===== config.mk =====
export PLATFORM = asap7
export DESIGN_NAME = imm_operand_encoder
export DESIGN_NICKNAME = d
export VERILOG_FILES = /design/src/rtl/imm_operand_encoder_pkg.sv /design/src/rtl/imm_operand_encoder_rol32.sv /design/src/rtl/imm_operand_encoder.sv
export SDC_FILE = /design/constraint.sdc
export NUM_CORES = 1
export LEC_CHECK = 0
export BUFFER_PORTS_ARGS = -buffer_cell BUFx2_ASAP7_75t_R
export CORE_MARGIN = 1.2
export CORE_UTILIZATION = 40
export CORNER = WC
export CTS_CLUSTER_SIZE = 30
export DETAILED_ROUTE_END_ITERATION = 16
export GPL_TIMING_DRIVEN = 1
export PLACE_DENSITY = 0.58
export SYNTH_ARGS = -nofsm -noshare
export SYNTH_HDL_FRONTEND = slang
export SYNTH_SLANG_ARGS = --single-unit

===== constraint.sdc =====
# times in ps, capacitances in fF
create_clock -name clk -period 705 [get_ports clk]
set_input_delay 141 -clock clk [delete_from_list [all_inputs] [get_ports clk]]
set_output_delay 141 -clock clk [all_outputs]
set_load 0.5 [all_outputs]

===== src/rtl/imm_operand_encoder_pkg.sv =====
// Shared definitions for the data-processing immediate encode/decode path:
// field widths, the rotate scaling factor and the encoder state encoding.
package imm_operand_encoder_pkg;

    localparam int unsigned DATA_WIDTH  = 32;
    localparam int unsigned IMM_WIDTH   = 8;
    localparam int unsigned ROT_WIDTH   = 4;
    localparam int unsigned ROT_SCALE   = 2;
    localparam int unsigned SHAMT_WIDTH = 5;

    typedef enum logic [1:0] {
        IDLE   = 2'd0,
        SEARCH = 2'd1,
        DONE   = 2'd2
    } enc_state_t;

    // Rotate field counts in units of two bit positions.
    function automatic logic [SHAMT_WIDTH-1:0] rot_amount(input logic [ROT_WIDTH-1:0] rot);
        return SHAMT_WIDTH'(rot) * SHAMT_WIDTH'(ROT_SCALE);
    endfunction

endpackage


===== src/rtl/imm_operand_encoder_rol32.sv =====
// Combinational 32-bit rotate-left by a 5-bit amount; mirror of the
// shifter's rotate-right immediate decode.
module rol32
    import imm_operand_encoder_pkg::*;
(
    input  logic [DATA_WIDTH-1:0]  data,
    input  logic [SHAMT_WIDTH-1:0] amount,
    output logic [DATA_WIDTH-1:0]  result
);

    logic [2*DATA_WIDTH-1:0] doubled;

    // Shifting the doubled word left leaves the wrapped bits in the upper half.
    always_comb begin
        doubled = {data, data} << amount;
        result  = doubled[2*DATA_WIDTH-1:DATA_WIDTH];
    end

endmodule


===== src/rtl/imm_operand_encoder.sv =====
// Multi-cycle search for {rot, imm8} with ROR(imm8, 2*rot) == value,
// trying one rotate candidate per clock, smallest rotate first.
module imm_operand_encoder #(
    parameter int unsigned DATA_WIDTH = 32,
    parameter int unsigned IMM_WIDTH  = 8,
    parameter int unsigned ROT_WIDTH  = 4
) (
    input  logic                          clk,
    input  logic                          reset,
    input  logic                          start,
    input  logic [DATA_WIDTH-1:0]         value,
    output logic                          busy,
    output logic                          done,
    output logic                          encodable,
    output logic [ROT_WIDTH+IMM_WIDTH-1:0] shifter_operand,
    output logic                          carry_out
);

    import imm_operand_encoder_pkg::*;

    enc_state_t              state, state_next;
    logic [DATA_WIDTH-1:0]   value_reg;
    logic [DATA_WIDTH-1:0]   cand;
    logic [ROT_WIDTH-1:0]    rot_cnt;
    logic [SHAMT_WIDTH-1:0]  shamt;
    logic                    hit;
    logic                    last_cand;
    logic                    accept;
    logic                    latch_hit;
    logic                    latch_miss;
    logic                    advance;

    assign shamt = rot_amount(rot_cnt);

    rol32 u_rol32 (
        .data   (value_reg),
        .amount (shamt),
        .result (cand)
    );

    assign hit       = (cand[DATA_WIDTH-1:IMM_WIDTH] == '0);
    assign last_cand = (rot_cnt == '1);

    always_comb begin
        state_next = state;
        busy       = 1'b0;
        done       = 1'b0;
        accept     = 1'b0;
        latch_hit  = 1'b0;
        latch_miss = 1'b0;
        advance    = 1'b0;
        case (state)
            IDLE: begin
                if (start) begin
                    accept     = 1'b1;
                    state_next = SEARCH;
                end
            end
            SEARCH: begin
                busy = 1'b1;
                if (hit) begin
                    latch_hit  = 1'b1;
                    state_next = DONE;
                end else if (last_cand) begin
                    latch_miss = 1'b1;
                    state_next = DONE;
                end else begin
                    advance = 1'b1;
                end
            end
            DONE: begin
                done       = 1'b1;
                state_next = IDLE;
            end
            default: state_next = IDLE;
        endcase
    end

    always_ff @(posedge clk) begin
        if (reset) begin
            state           <= IDLE;
            value_reg       <= '0;
            rot_cnt         <= '0;
            encodable       <= 1'b0;
            shifter_operand <= '0;
            carry_out       <= 1'b0;
        end else begin
            state <= state_next;
            if (accept) begin
                value_reg <= value;
                rot_cnt   <= '0;
            end
            if (advance) begin
                rot_cnt <= rot_cnt + 1'b1;
            end
            // Results persist through IDLE until the next search produces new ones.
            if (latch_hit) begin
                encodable       <= 1'b1;
                shifter_operand <= {rot_cnt, cand[IMM_WIDTH-1:0]};
                carry_out       <= (rot_cnt != '0) & value_reg[DATA_WIDTH-1];
            end
            if (latch_miss) begin
                encodable       <= 1'b0;
                shifter_operand <= '0;
                carry_out       <= 1'b0;
            end
        end
    end

endmodule

==> results of run 1 <==
metal layers:
layer	wire, um	GRT usage	vias to the layer above
M7	0	0	-
M6	0	0	0
M5	31	0.0170	0
M4	130	0.0214	42
M3	649	0.149	294
M2	531	0.179	2515
M1	-	-	1850
worst paths after layout:
kind,start,slack (ps),to
worst max-delay path,rot_cnt[1]$_SDFFE_PP0P_,35,shifter_operand[7]$_SDFFE_PP0P_
worst min-delay path,reset,92,rot_cnt[0]$_SDFFE_PP0P_
worst max register to register,rot_cnt[1]$_SDFFE_PP0P_,35,shifter_operand[7]$_SDFFE_PP0P_
worst min register to register,shifter_operand[5]$_SDFFE_PP0P_,99,shifter_operand[5]$_SDFFE_PP0P_
cells by family after synthesis:
| family | Yosys count | share of synthesized area |
|---|---|---|
| AOI/OAI and AO/OA | 179 | 0.336 |
| and+or+nand+nor | 171 | 0.253 |
| buffers and inverters | 133 | 0.160 |
| DFF | 52 | 0.249 |
| xor gates and xnor gates | 1 | 0.00263 |
Yosys cell counts (all sizes together) (6+ instances only):
| master | count |
|---|---|
| OA33 | 10 |
| AND3 | 6 |
| INV | 53 |
| AND2 | 23 |
| OR5 | 6 |
| DFFHQN | 52 |
| OA21 | 33 |
| BUF | 80 |
| NAND2 | 83 |
| AO21 | 25 |
| OR2 | 13 |
| OR4 | 14 |
| OA211 | 95 |
| OR3 | 26 |
cell type report:
| type | count | area, sq um |
|---|---|---|
| fillers | 784 | 86.9 |
| multi-input cells | 351 | 36.0 |
| flip-flops and latches | 52 | 15.2 |
| repair buffers | 63 | 5.00 |
| well taps | 90 | 2.62 |
| inverters | 53 | 2.35 |
| clock buffers | 7 | 0.787 |
tightest hold or removal path, stage by stage:
cell and delay, ps:
BUFx2 23, OR2x2 28, OAI22x1 12
metrics by stage:
step / instances / util / hold slack, ps / total power [mW] / cell area [sq um]
finish: 616 / 0.416 / 92.4 / 0.193 / 62.0
global route: 616 / 0.416 / 89.1 / 0.200 / 62.0
CTS: 616 / 0.416 / 90.1 / 0.194 / 62.0
detailed placement: 609 / 0.411 / 99.4 / 0.158 / 61.2
global placement: 609 / 0.411 / 98.9 / 0.159 / 61.2
floorplan: 536 / - / 95.6 / 0.153 / 60.9
where the power goes:
group | internal, mW | switching (mW)
Combinational | 0.0405 | 0.0345
Clock | 0.0158 | 0.0208
Sequential | 0.0751 | 0.00557
==> results.md, run 1 <==
- All-layer global routing usage: 0.0757
- Postcts setup bufs: 0
- #FFs+latches synth: 52
- Max Clk Rate: around 1500 MHz
- Cell mode on critical path: OA31x2
- Starting Density: 0.409
- Die height: approximately 15 um
- Grt ovf: 0
- Clock Sinks: 52
- Max reg flops: 32
- Area added between synthesis and finish: 1.72%
- Crit path cell chain: BUFx6f, NAND2x1, OA211x2, OR4x1, OR5x1, OA31x2, AOI221x1, OA31x2, AND3x2
- CP arrival: between 700 and 800 ps
- Setup tns final: 0 ps
- Async SR Flop Fraction: 0
- Worst path slowest cell: DFFHQNx3
- Final Setup Violations: 0
- Post-synth net total: between 500 and 600
- Worst-skew pair later-pin latency: slightly below 90 ps
- Final slew viol count: 0
- Drt wl/cell: around 2.2 um
- DP Wirelength: 1020 um
- # hold bufs at CTS: 0
- Cells after Synth: approximately 540
- CP max stage delay: 100 ps
- Ys Warns: 1
- Global-route wire length before repair: between 2000 and 2500 um
- Top cells by area, synth: DFFHQNx1 25%, OA211x2 18%, NAND2x1 12%, BUFx2 7.1%, OA21x2 5.5%
- Post-Syn Area per Cell: 0.114 sq um
- Part of the cycle the worst path needs: 0.950
- Hold depth: 3
- GPL Wtd Cong: 0.625
- TritonCTS clock tree: built
- Worst-path maximum fanout: 64
- Leakage: ~810 nW
- Num ports: 51
- Worst-Margin Slew: roughly 150 ps
- Core box area: 149 sq um
- Total number of vias: ~4,700
- Clock transition at path regs: 41 ps
- Total of max-cap violations: 0
- CTS buffer count: 5
- Crit Path Class: register to register
- CP endpoint kind: register
- Die width: 14.7 um
- Vias in the first global route: approximately 4,200
- Clk_skew: approximately 5.5 ps
- Clock Path Buffers: 2
- Largest net degree at the start of global routing: 65
- Fraction of layout cells with a size suffix above 1: 0.485
- Yosys top cell area share: 0.249
- I/O Buffers: 50
- Antenna Diode Count: 0
- Endpoints failing hold: 0
- Nets: ~560
- Buffers & Inverters on Critical Path: 1
- Die area: 217 sq um
- Dominant cell type by area after synthesis: DFFHQNx1
- Relative slew slack: 0.528
- Worst EP required: just under 800 ps
- Unrepaired setup endpoints after global routing: no
- Dpl ws: roughly 50 ps
- DRT iter0 DRCs: roughly 150
- Status: finished, final reports clean
- Final setup slack of the worst path: between 30 and 40 ps
- Cts repair resizes: 0
- Drt via density: 7.63
- H-tree depth: 2
- Most frequent cells in the layout: 95 x OA211x2, 83 x NAND2x1, 58 x BUFx2
- Post-Syn Area: just over 60 sq um
- Pwr Density: 3120 nW/um^2
- Register area share after synthesis: 0.249
- First-pass DRT Iterations: 4
- Post-route ant nets: 0
- Crit start category: register
- Maximum vdd drop: 968 uV
- R2R cell count: 9
- Commonest non-fill, non-tap cell in the layout: OA211x2
- Hold Path Class: input pin to register
- Ys flop type: DFFHQNx1
- Routed wire length: approximately 1300 um
- Family with the most delay on the worst path: compound AO/OA/AOI/OAI gates
- Final min period: between 600 and 700 ps
- Remaining DRCs: 0
- Levels on crit path: 9
- # rows: between 40 and 50
- Yosys cell types: 29
- Clock Root Buffer: BUFx4
Note: power is estimated with default switching activity, not from simulation.
==> run 2: changes to the inputs <==
Settings changed: CTS_CLUSTER_SIZE 30 to not set.
Clock period 705 ps to 640 ps, I/O delays scaled along.
==> results.md, run 2 (synthesis gave the netlist of run 1 again) <==
- Status: finished, final reports clean
- Remaining DRCs: 0 (unchanged)
- DR WL M3: 661 um (+1.8%)
- Maximum vdd drop: 990 uV (+2.3%)
- Final slew viol count: 0 (unchanged)
- TritonCTS clock tree: built
- Tot Pwr: 216 uW (+12%)
- Dpl ws: 10.7 ps (-39.4 ps)
- Max reg flops: 32 (unchanged)
- Hold Path Class: input pin to register
- Die width: 14.7 um (unchanged)
- Fraction of layout cells with a size suffix above 1: 0.500 (+0.0152)
- Vias in the first global route: 4,263 (+2.0%)
- Max Clk Rate: 1590 MHz (+6.2%)
- Antenna Diode Count: 0 (unchanged)
- Final Setup Violations: 0 (unchanged)
- Starting Density: 0.409 (unchanged)
- Sw Share: 0.321 (+0.00621)
- CTS buffer count: 5 (unchanged)
- Global-route wire length before repair: 2110 um (+0.72%)
- Leakage: 861 nW (+5.8%)
- GPL Wtd Cong: 0.650 (+4.0%)
- Area added between synthesis and finish: 4.62%
- Clock Power Share: 0.188 (-0.002)
- Die area: 217 sq um (unchanged)
- Clk_skew: 6.05 ps (+0.503 ps)
- Nets: 576 (+2.7%)
- M4 wire len: 143 um (+10%)
- DRT iter0 DRCs: 175 (+16%)
- Post-layout util: 0.428 (+0.0118)
- Crit start category: register
- # rows: 45 (unchanged)
- Flop pwr share: 0.412 (-0.006)
- All-layer global routing usage: 0.0764 (+0.000678)
- Pwr Density: 3380 nW/um^2 (+8.6%)
- Clock Root Buffer: BUFx4
- Crit path cell chain: BUFx10, OA211x2, OR4x1, OA211x2, OR5x1, AO221x1, AO32x1, OAI21x1
- Final setup slack of the worst path: 9.21 ps (-25.8 ps)
- Final min period: 631 ps (-39.2 ps)
- Post-route ant nets: 0 (unchanged)
- Worst EP required: 709 ps (-64 ps)
- Total of max-cap violations: 0 (unchanged)
- Drt wl/cell: 2.17 um (-0.35%)
- Internal: 146 uW (+11%)
- First-pass DRT Iterations: 4 (unchanged)
- I/O Buffers: 50 (unchanged)
- Grt ovf: 0 (unchanged)
- Min Hold Slack: 77.1 ps (-15.3 ps)
- Family with the most delay on the worst path: compound AO/OA/AOI/OAI gates
- Worst-path maximum fanout: 31 (-52%)
- Unrepaired setup endpoints after global routing: yes
- Cell mode on critical path: OA211x2
- Worst path slowest cell: DFFHQNx3
- Clock Sinks: 52 (unchanged)
- Die height: 14.7 um (unchanged)
- CP max stage delay: 120 ps (+19 ps)
- P_sw: 69.3 uW (+14%)
- Drt via density: 7.55 (-1.1%)
- Worst-Margin Slew: 208 ps (+56.9 ps)
- Core box area: 149 sq um (unchanged)
- WL M2: 525 um (-1.1%)
- CP arrival: 700 ps (-38 ps)
- Relative slew slack: 0.350 (-0.178)
- H-tree depth: 2 (unchanged)
- Commonest non-fill, non-tap cell in the layout: OA211x2
- Buffers & Inverters on Critical Path: 1 (unchanged)
- Num ports: 51 (unchanged)
- Part of the cycle the worst path needs: 0.986 (+0.0352)
- Routed wire length: 1370 um (+2.2%)
- CP endpoint kind: register
- Total number of vias: 4,772 (+1.5%)
- Clock transition at path regs: 43 ps (+3 ps)
- Crit Path Class: register to register
- Worst-skew pair later-pin latency: 89 ps (about the same)
- Largest net degree at the start of global routing: 35 (-46%)
- Clock Path Buffers: 2 (unchanged)
- Endpoints failing hold: 0 (unchanged)
- Most frequent cells in the layout: 95 x OA211x2, 83 x NAND2x1, 59 x BUFx2
- DP Wirelength: 1070 um (+5.0%)
- Logic gate share of total power: 0.400 (+0.008)
## run 2: cell type report
type,instances,area [sq um]
Inverter,53,2.36
Multi-Input combinational cell,351,36.0
Clock inverter,1,0.0729
Sequential cell,52,15.2
Tap cell,90,2.62
Clock buffer,7,0.744
Timing Repair Buffer,78,6.72
Fill cell,786,85.2
## run 2: worst register-to-register path: stages (launching register included)
cell and delay, ps:
DFFHQNx3 120, BUFx10 59, OA211x2 64, OR4x1 67, OA211x2 54, OR5x1 86
AO221x1 60, AO32x1 70, OAI21x1 34
## run 2: timing repair
| item | in CTS | in global routing |
|---|---|---|
| gates resized for setup | 0 | 4 |
| setup buffers | 0 | 1 |
| endpoints found under the setup margin | 0 | 19 |
| hold buffers | 0 | 0 |
## run 2: final timing paths
path	start	slack, ps	cells past startpoint	to
hold / removal	reset	77	3	rot_cnt[2]$_SDFFE_PP0P_
hold reg to reg	shifter_operand[5]$_SDFFE_PP0P_	99	2	shifter_operand[5]$_SDFFE_PP0P_
setup / recovery	rot_cnt[1]$_SDFFE_PP0P_	9	8	rot_cnt[1]$_SDFFE_PP0P_
setup reg to reg	rot_cnt[1]$_SDFFE_PP0P_	9	8	rot_cnt[1]$_SDFFE_PP0P_
## run 2: layer usage
| layer | GRT usage | share of wire | up-vias |
|---|---|---|---|
| M6 | 0 | 0 | 0 |
| M7 | 0 | 0 | - |
| M1 | - | - | 1881 |
| M3 | 0.152 | 0.48 | 293 |
| M4 | 0.0242 | 0.10 | 48 |
| M5 | 0.0202 | 0.031 | 0 |
| M2 | 0.173 | 0.38 | 2550 |
## run 2: power groups by stage
stage / logic (mW) / clock network, mW / registers, mW
after floorplan: 0.0771 / 0 / 0.0911
after global placement: 0.0845 / 0 / 0.0922
after detailed placement: 0.0846 / 0 / 0.0923
after CTS: 0.0848 / 0.0415 / 0.0891
after global routing: 0.0897 / 0.0437 / 0.0894
final: 0.0864 / 0.0405 / 0.0889
## run 2: metrics by stage
step	instance area, sq um	TNS, ps	cells
after floorplan	60.9	0	536
after global placement	62.6	0	623
after detailed placement	62.6	0	623
after CTS	63.5	0	631
after global routing	63.8	-40.8	632
final	63.8	0	632
==> run 3: changes to the inputs <==
Settings changed: PLACE_DENSITY 0.58 to 0.6.
Clock period 640 ps to 540 ps, I/O delays scaled along.
==> results.md, run 3 (synthesis gave the netlist of run 1 again) <==
- Maximum vdd drop: 1230 uV (+25%)
- Crit start category: register
- Total of max-cap violations: 0 (unchanged)
- Crit Path Class: register to register
- M4 wire len: 158 um (+10%)
- Endpoints failing hold: 0 (unchanged)
- Largest net degree at the start of global routing: 39 (+11%)
- CTS buffer count: 5 (unchanged)
- Vias in the first global route: 4,569 (+7.2%)
- Relative slew slack: 0.368 (+0.0181)
- Starting Density: 0.409 (unchanged)
- DR WL M3: 682 um (+3.2%)
- Die height: 14.7 um (unchanged)
- Family with the most delay on the worst path: compound AO/OA/AOI/OAI gates
- All-layer global routing usage: 0.0807 (+0.00430)
- CP endpoint kind: register
- Unrepaired setup endpoints after global routing: yes
- Buffers & Inverters on Critical Path: 1 (unchanged)
- Worst-Margin Slew: 202 ps (-5.81 ps)
- Die width: 14.7 um (unchanged)
- Fraction of layout cells with a size suffix above 1: 0.555 (+0.0554)
- WL M2: 548 um (+4.4%)
- I/O Buffers: 50 (unchanged)
- DP Wirelength: 1150 um (+6.7%)
- TritonCTS clock tree: built
- Part of the cycle the worst path needs: 1.17 (+0.185)
- Die area: 217 sq um (unchanged)
- Clock Sinks: 52 (unchanged)
- Clock Path Buffers: 2 (unchanged)
- Global-route wire length before repair: 2230 um (+5.7%)
- Max reg flops: 32 (unchanged)
- Status: finished with violations
- H-tree depth: 2 (unchanged)
- Worst-skew pair later-pin latency: 89 ps (about the same)
- Post-layout util: 0.459 (+0.0308)
- GPL Wtd Cong: 0.653 (+0.54%)
- Antenna Diode Count: 0 (unchanged)
- # rows: 45 (unchanged)
- Area added between synthesis and finish: 12.2%
- Final setup slack of the worst path: -92.1 ps (-101 ps)
- Hold Path Class: input pin to register
- Final min period: 632 ps (+1.28 ps)
- Remaining DRCs: 0 (unchanged)
- Grt ovf: 0 (unchanged)
- Failing checks: negative setup slack
- DRT iter0 DRCs: 170 (-2.9%)
- First-pass DRT Iterations: 4 (unchanged)
- Clock Root Buffer: BUFx4
- Core box area: 149 sq um (unchanged)
- Max Clk Rate: 1580 MHz (-0.20%)
- Postcts setup bufs: 0 (unchanged)
- Flop-to-flop setup slack: -92 ps (-101 ps)
- Clock transition at path regs: 44 ps (about the same)
- Drt wl/cell: 2.09 um (-4.0%)
- Post-route ant nets: 0 (unchanged)
- Clk_skew: 6.18 ps (+0.130 ps)
- Worst EP required: 609 ps (-100 ps)
- CP max stage delay: 128 ps (+9 ps)
- Crit path cell chain: BUFx10, OA21x2, OA33x2, OA211x2, OR5x1, AOI221x1, OA31x2, AND3x2
- Most frequent cells in the layout: 111 x BUFx2, 95 x OA211x2, 78 x NAND2x1
- Leakage: 951 nW (+10%)
- Final slew viol count: 0 (unchanged)
- Num ports: 51 (unchanged)
- Setup tns final: -1690 ps (-1690 ps)
- Nets: 630 (+9.4%)
- # hold bufs at CTS: 0 (unchanged)
- Worst path slowest cell: DFFHQNx3
- Worst-path maximum fanout: 38 (+23%)
- CP arrival: 701 ps (about the same)
- Commonest non-fill, non-tap cell in the layout: BUFx2
- Routed wire length: 1430 um (+4.2%)
- Drt via density: 7.30 (-3.3%)
- Pwr Density: 4030 nW/um^2 (+19%)
- Final Setup Violations: 20 (+20)
- Total number of vias: 5,010 (+5.0%)
## run 3: cell types whose count changed in the layout (fill, tap and decap cells not counted), sizes merged
cell,change
BUF,+55
INV,-1
## run 3: worst paths after layout
check,start,to,depth (start not counted)
max,rot_cnt[1]$_SDFFE_PP0P_,shifter_operand[6]$_SDFFE_PP0P_,8
max reg2reg,rot_cnt[1]$_SDFFE_PP0P_,shifter_operand[6]$_SDFFE_PP0P_,8
min reg2reg,shifter_operand[1]$_SDFFE_PP0P_,shifter_operand[1]$_SDFFE_PP0P_,2
min,reset,rot_cnt[2]$_SDFFE_PP0P_,3
## run 3: worst register-to-register path: cells and delay by family (launching register included)
kind	cells	stage delay (ps)
AO/OA/AOI/OAI	5	281
AND/OR/NAND/NOR	2	142
flip-flops	1	128
buffers and inverters	1	60
## run 3: cell type report
cell class                 count  area (sq um)
clock buffer                   8          1.04
fill                         816          80.6
inverter                      53          2.35
multi-input combinational    351          36.3
sequential                    52          15.2
tap                           90          2.62
timing repair buffer         132          10.8
## run 3: layer usage
metal,track usage,share of wire,vias up
M1,-,-,1989
M2,0.181,0.38,2654
M3,0.159,0.48,315
M4,0.0317,0.11,52
M5,0.0193,0.029,0
M6,0,0,0
M7,0,0,-
## run 3: power breakdown
group	switching (mW)	internal [mW]	leakage, nW
clock	0.0290	0.0279	18.6
combinational	0.0499	0.0636	791
sequential	0.00635	0.0980	142
total	0.0852	0.190	951
## run 3: through the flow
stage / worst slack (ps) / power [mW] / area (sq um) / instances / hold WS (ps)
after global placement: -72.5 / 0.221 / 67.3 / 678 / 103
after global routing: -105 / 0.284 / 68.4 / 686 / 55.4
after CTS: -81.9 / 0.276 / 68.4 / 686 / 55.8
final: -92.1 / 0.276 / 68.4 / 686 / 57.1
after detailed placement: -78.1 / 0.221 / 67.3 / 678 / 104
after floorplan: -79.9 / 0.200 / 61.6 / 536 / 98.5
## run 3: what timing repair did
| item | 4_1_cts | 5_1_grt |
|---|---|---|
| endpoints found under the setup margin | 20 | 20 |
| pin swaps | 0 | 1 |
| resized for setup | 1 | 0 |
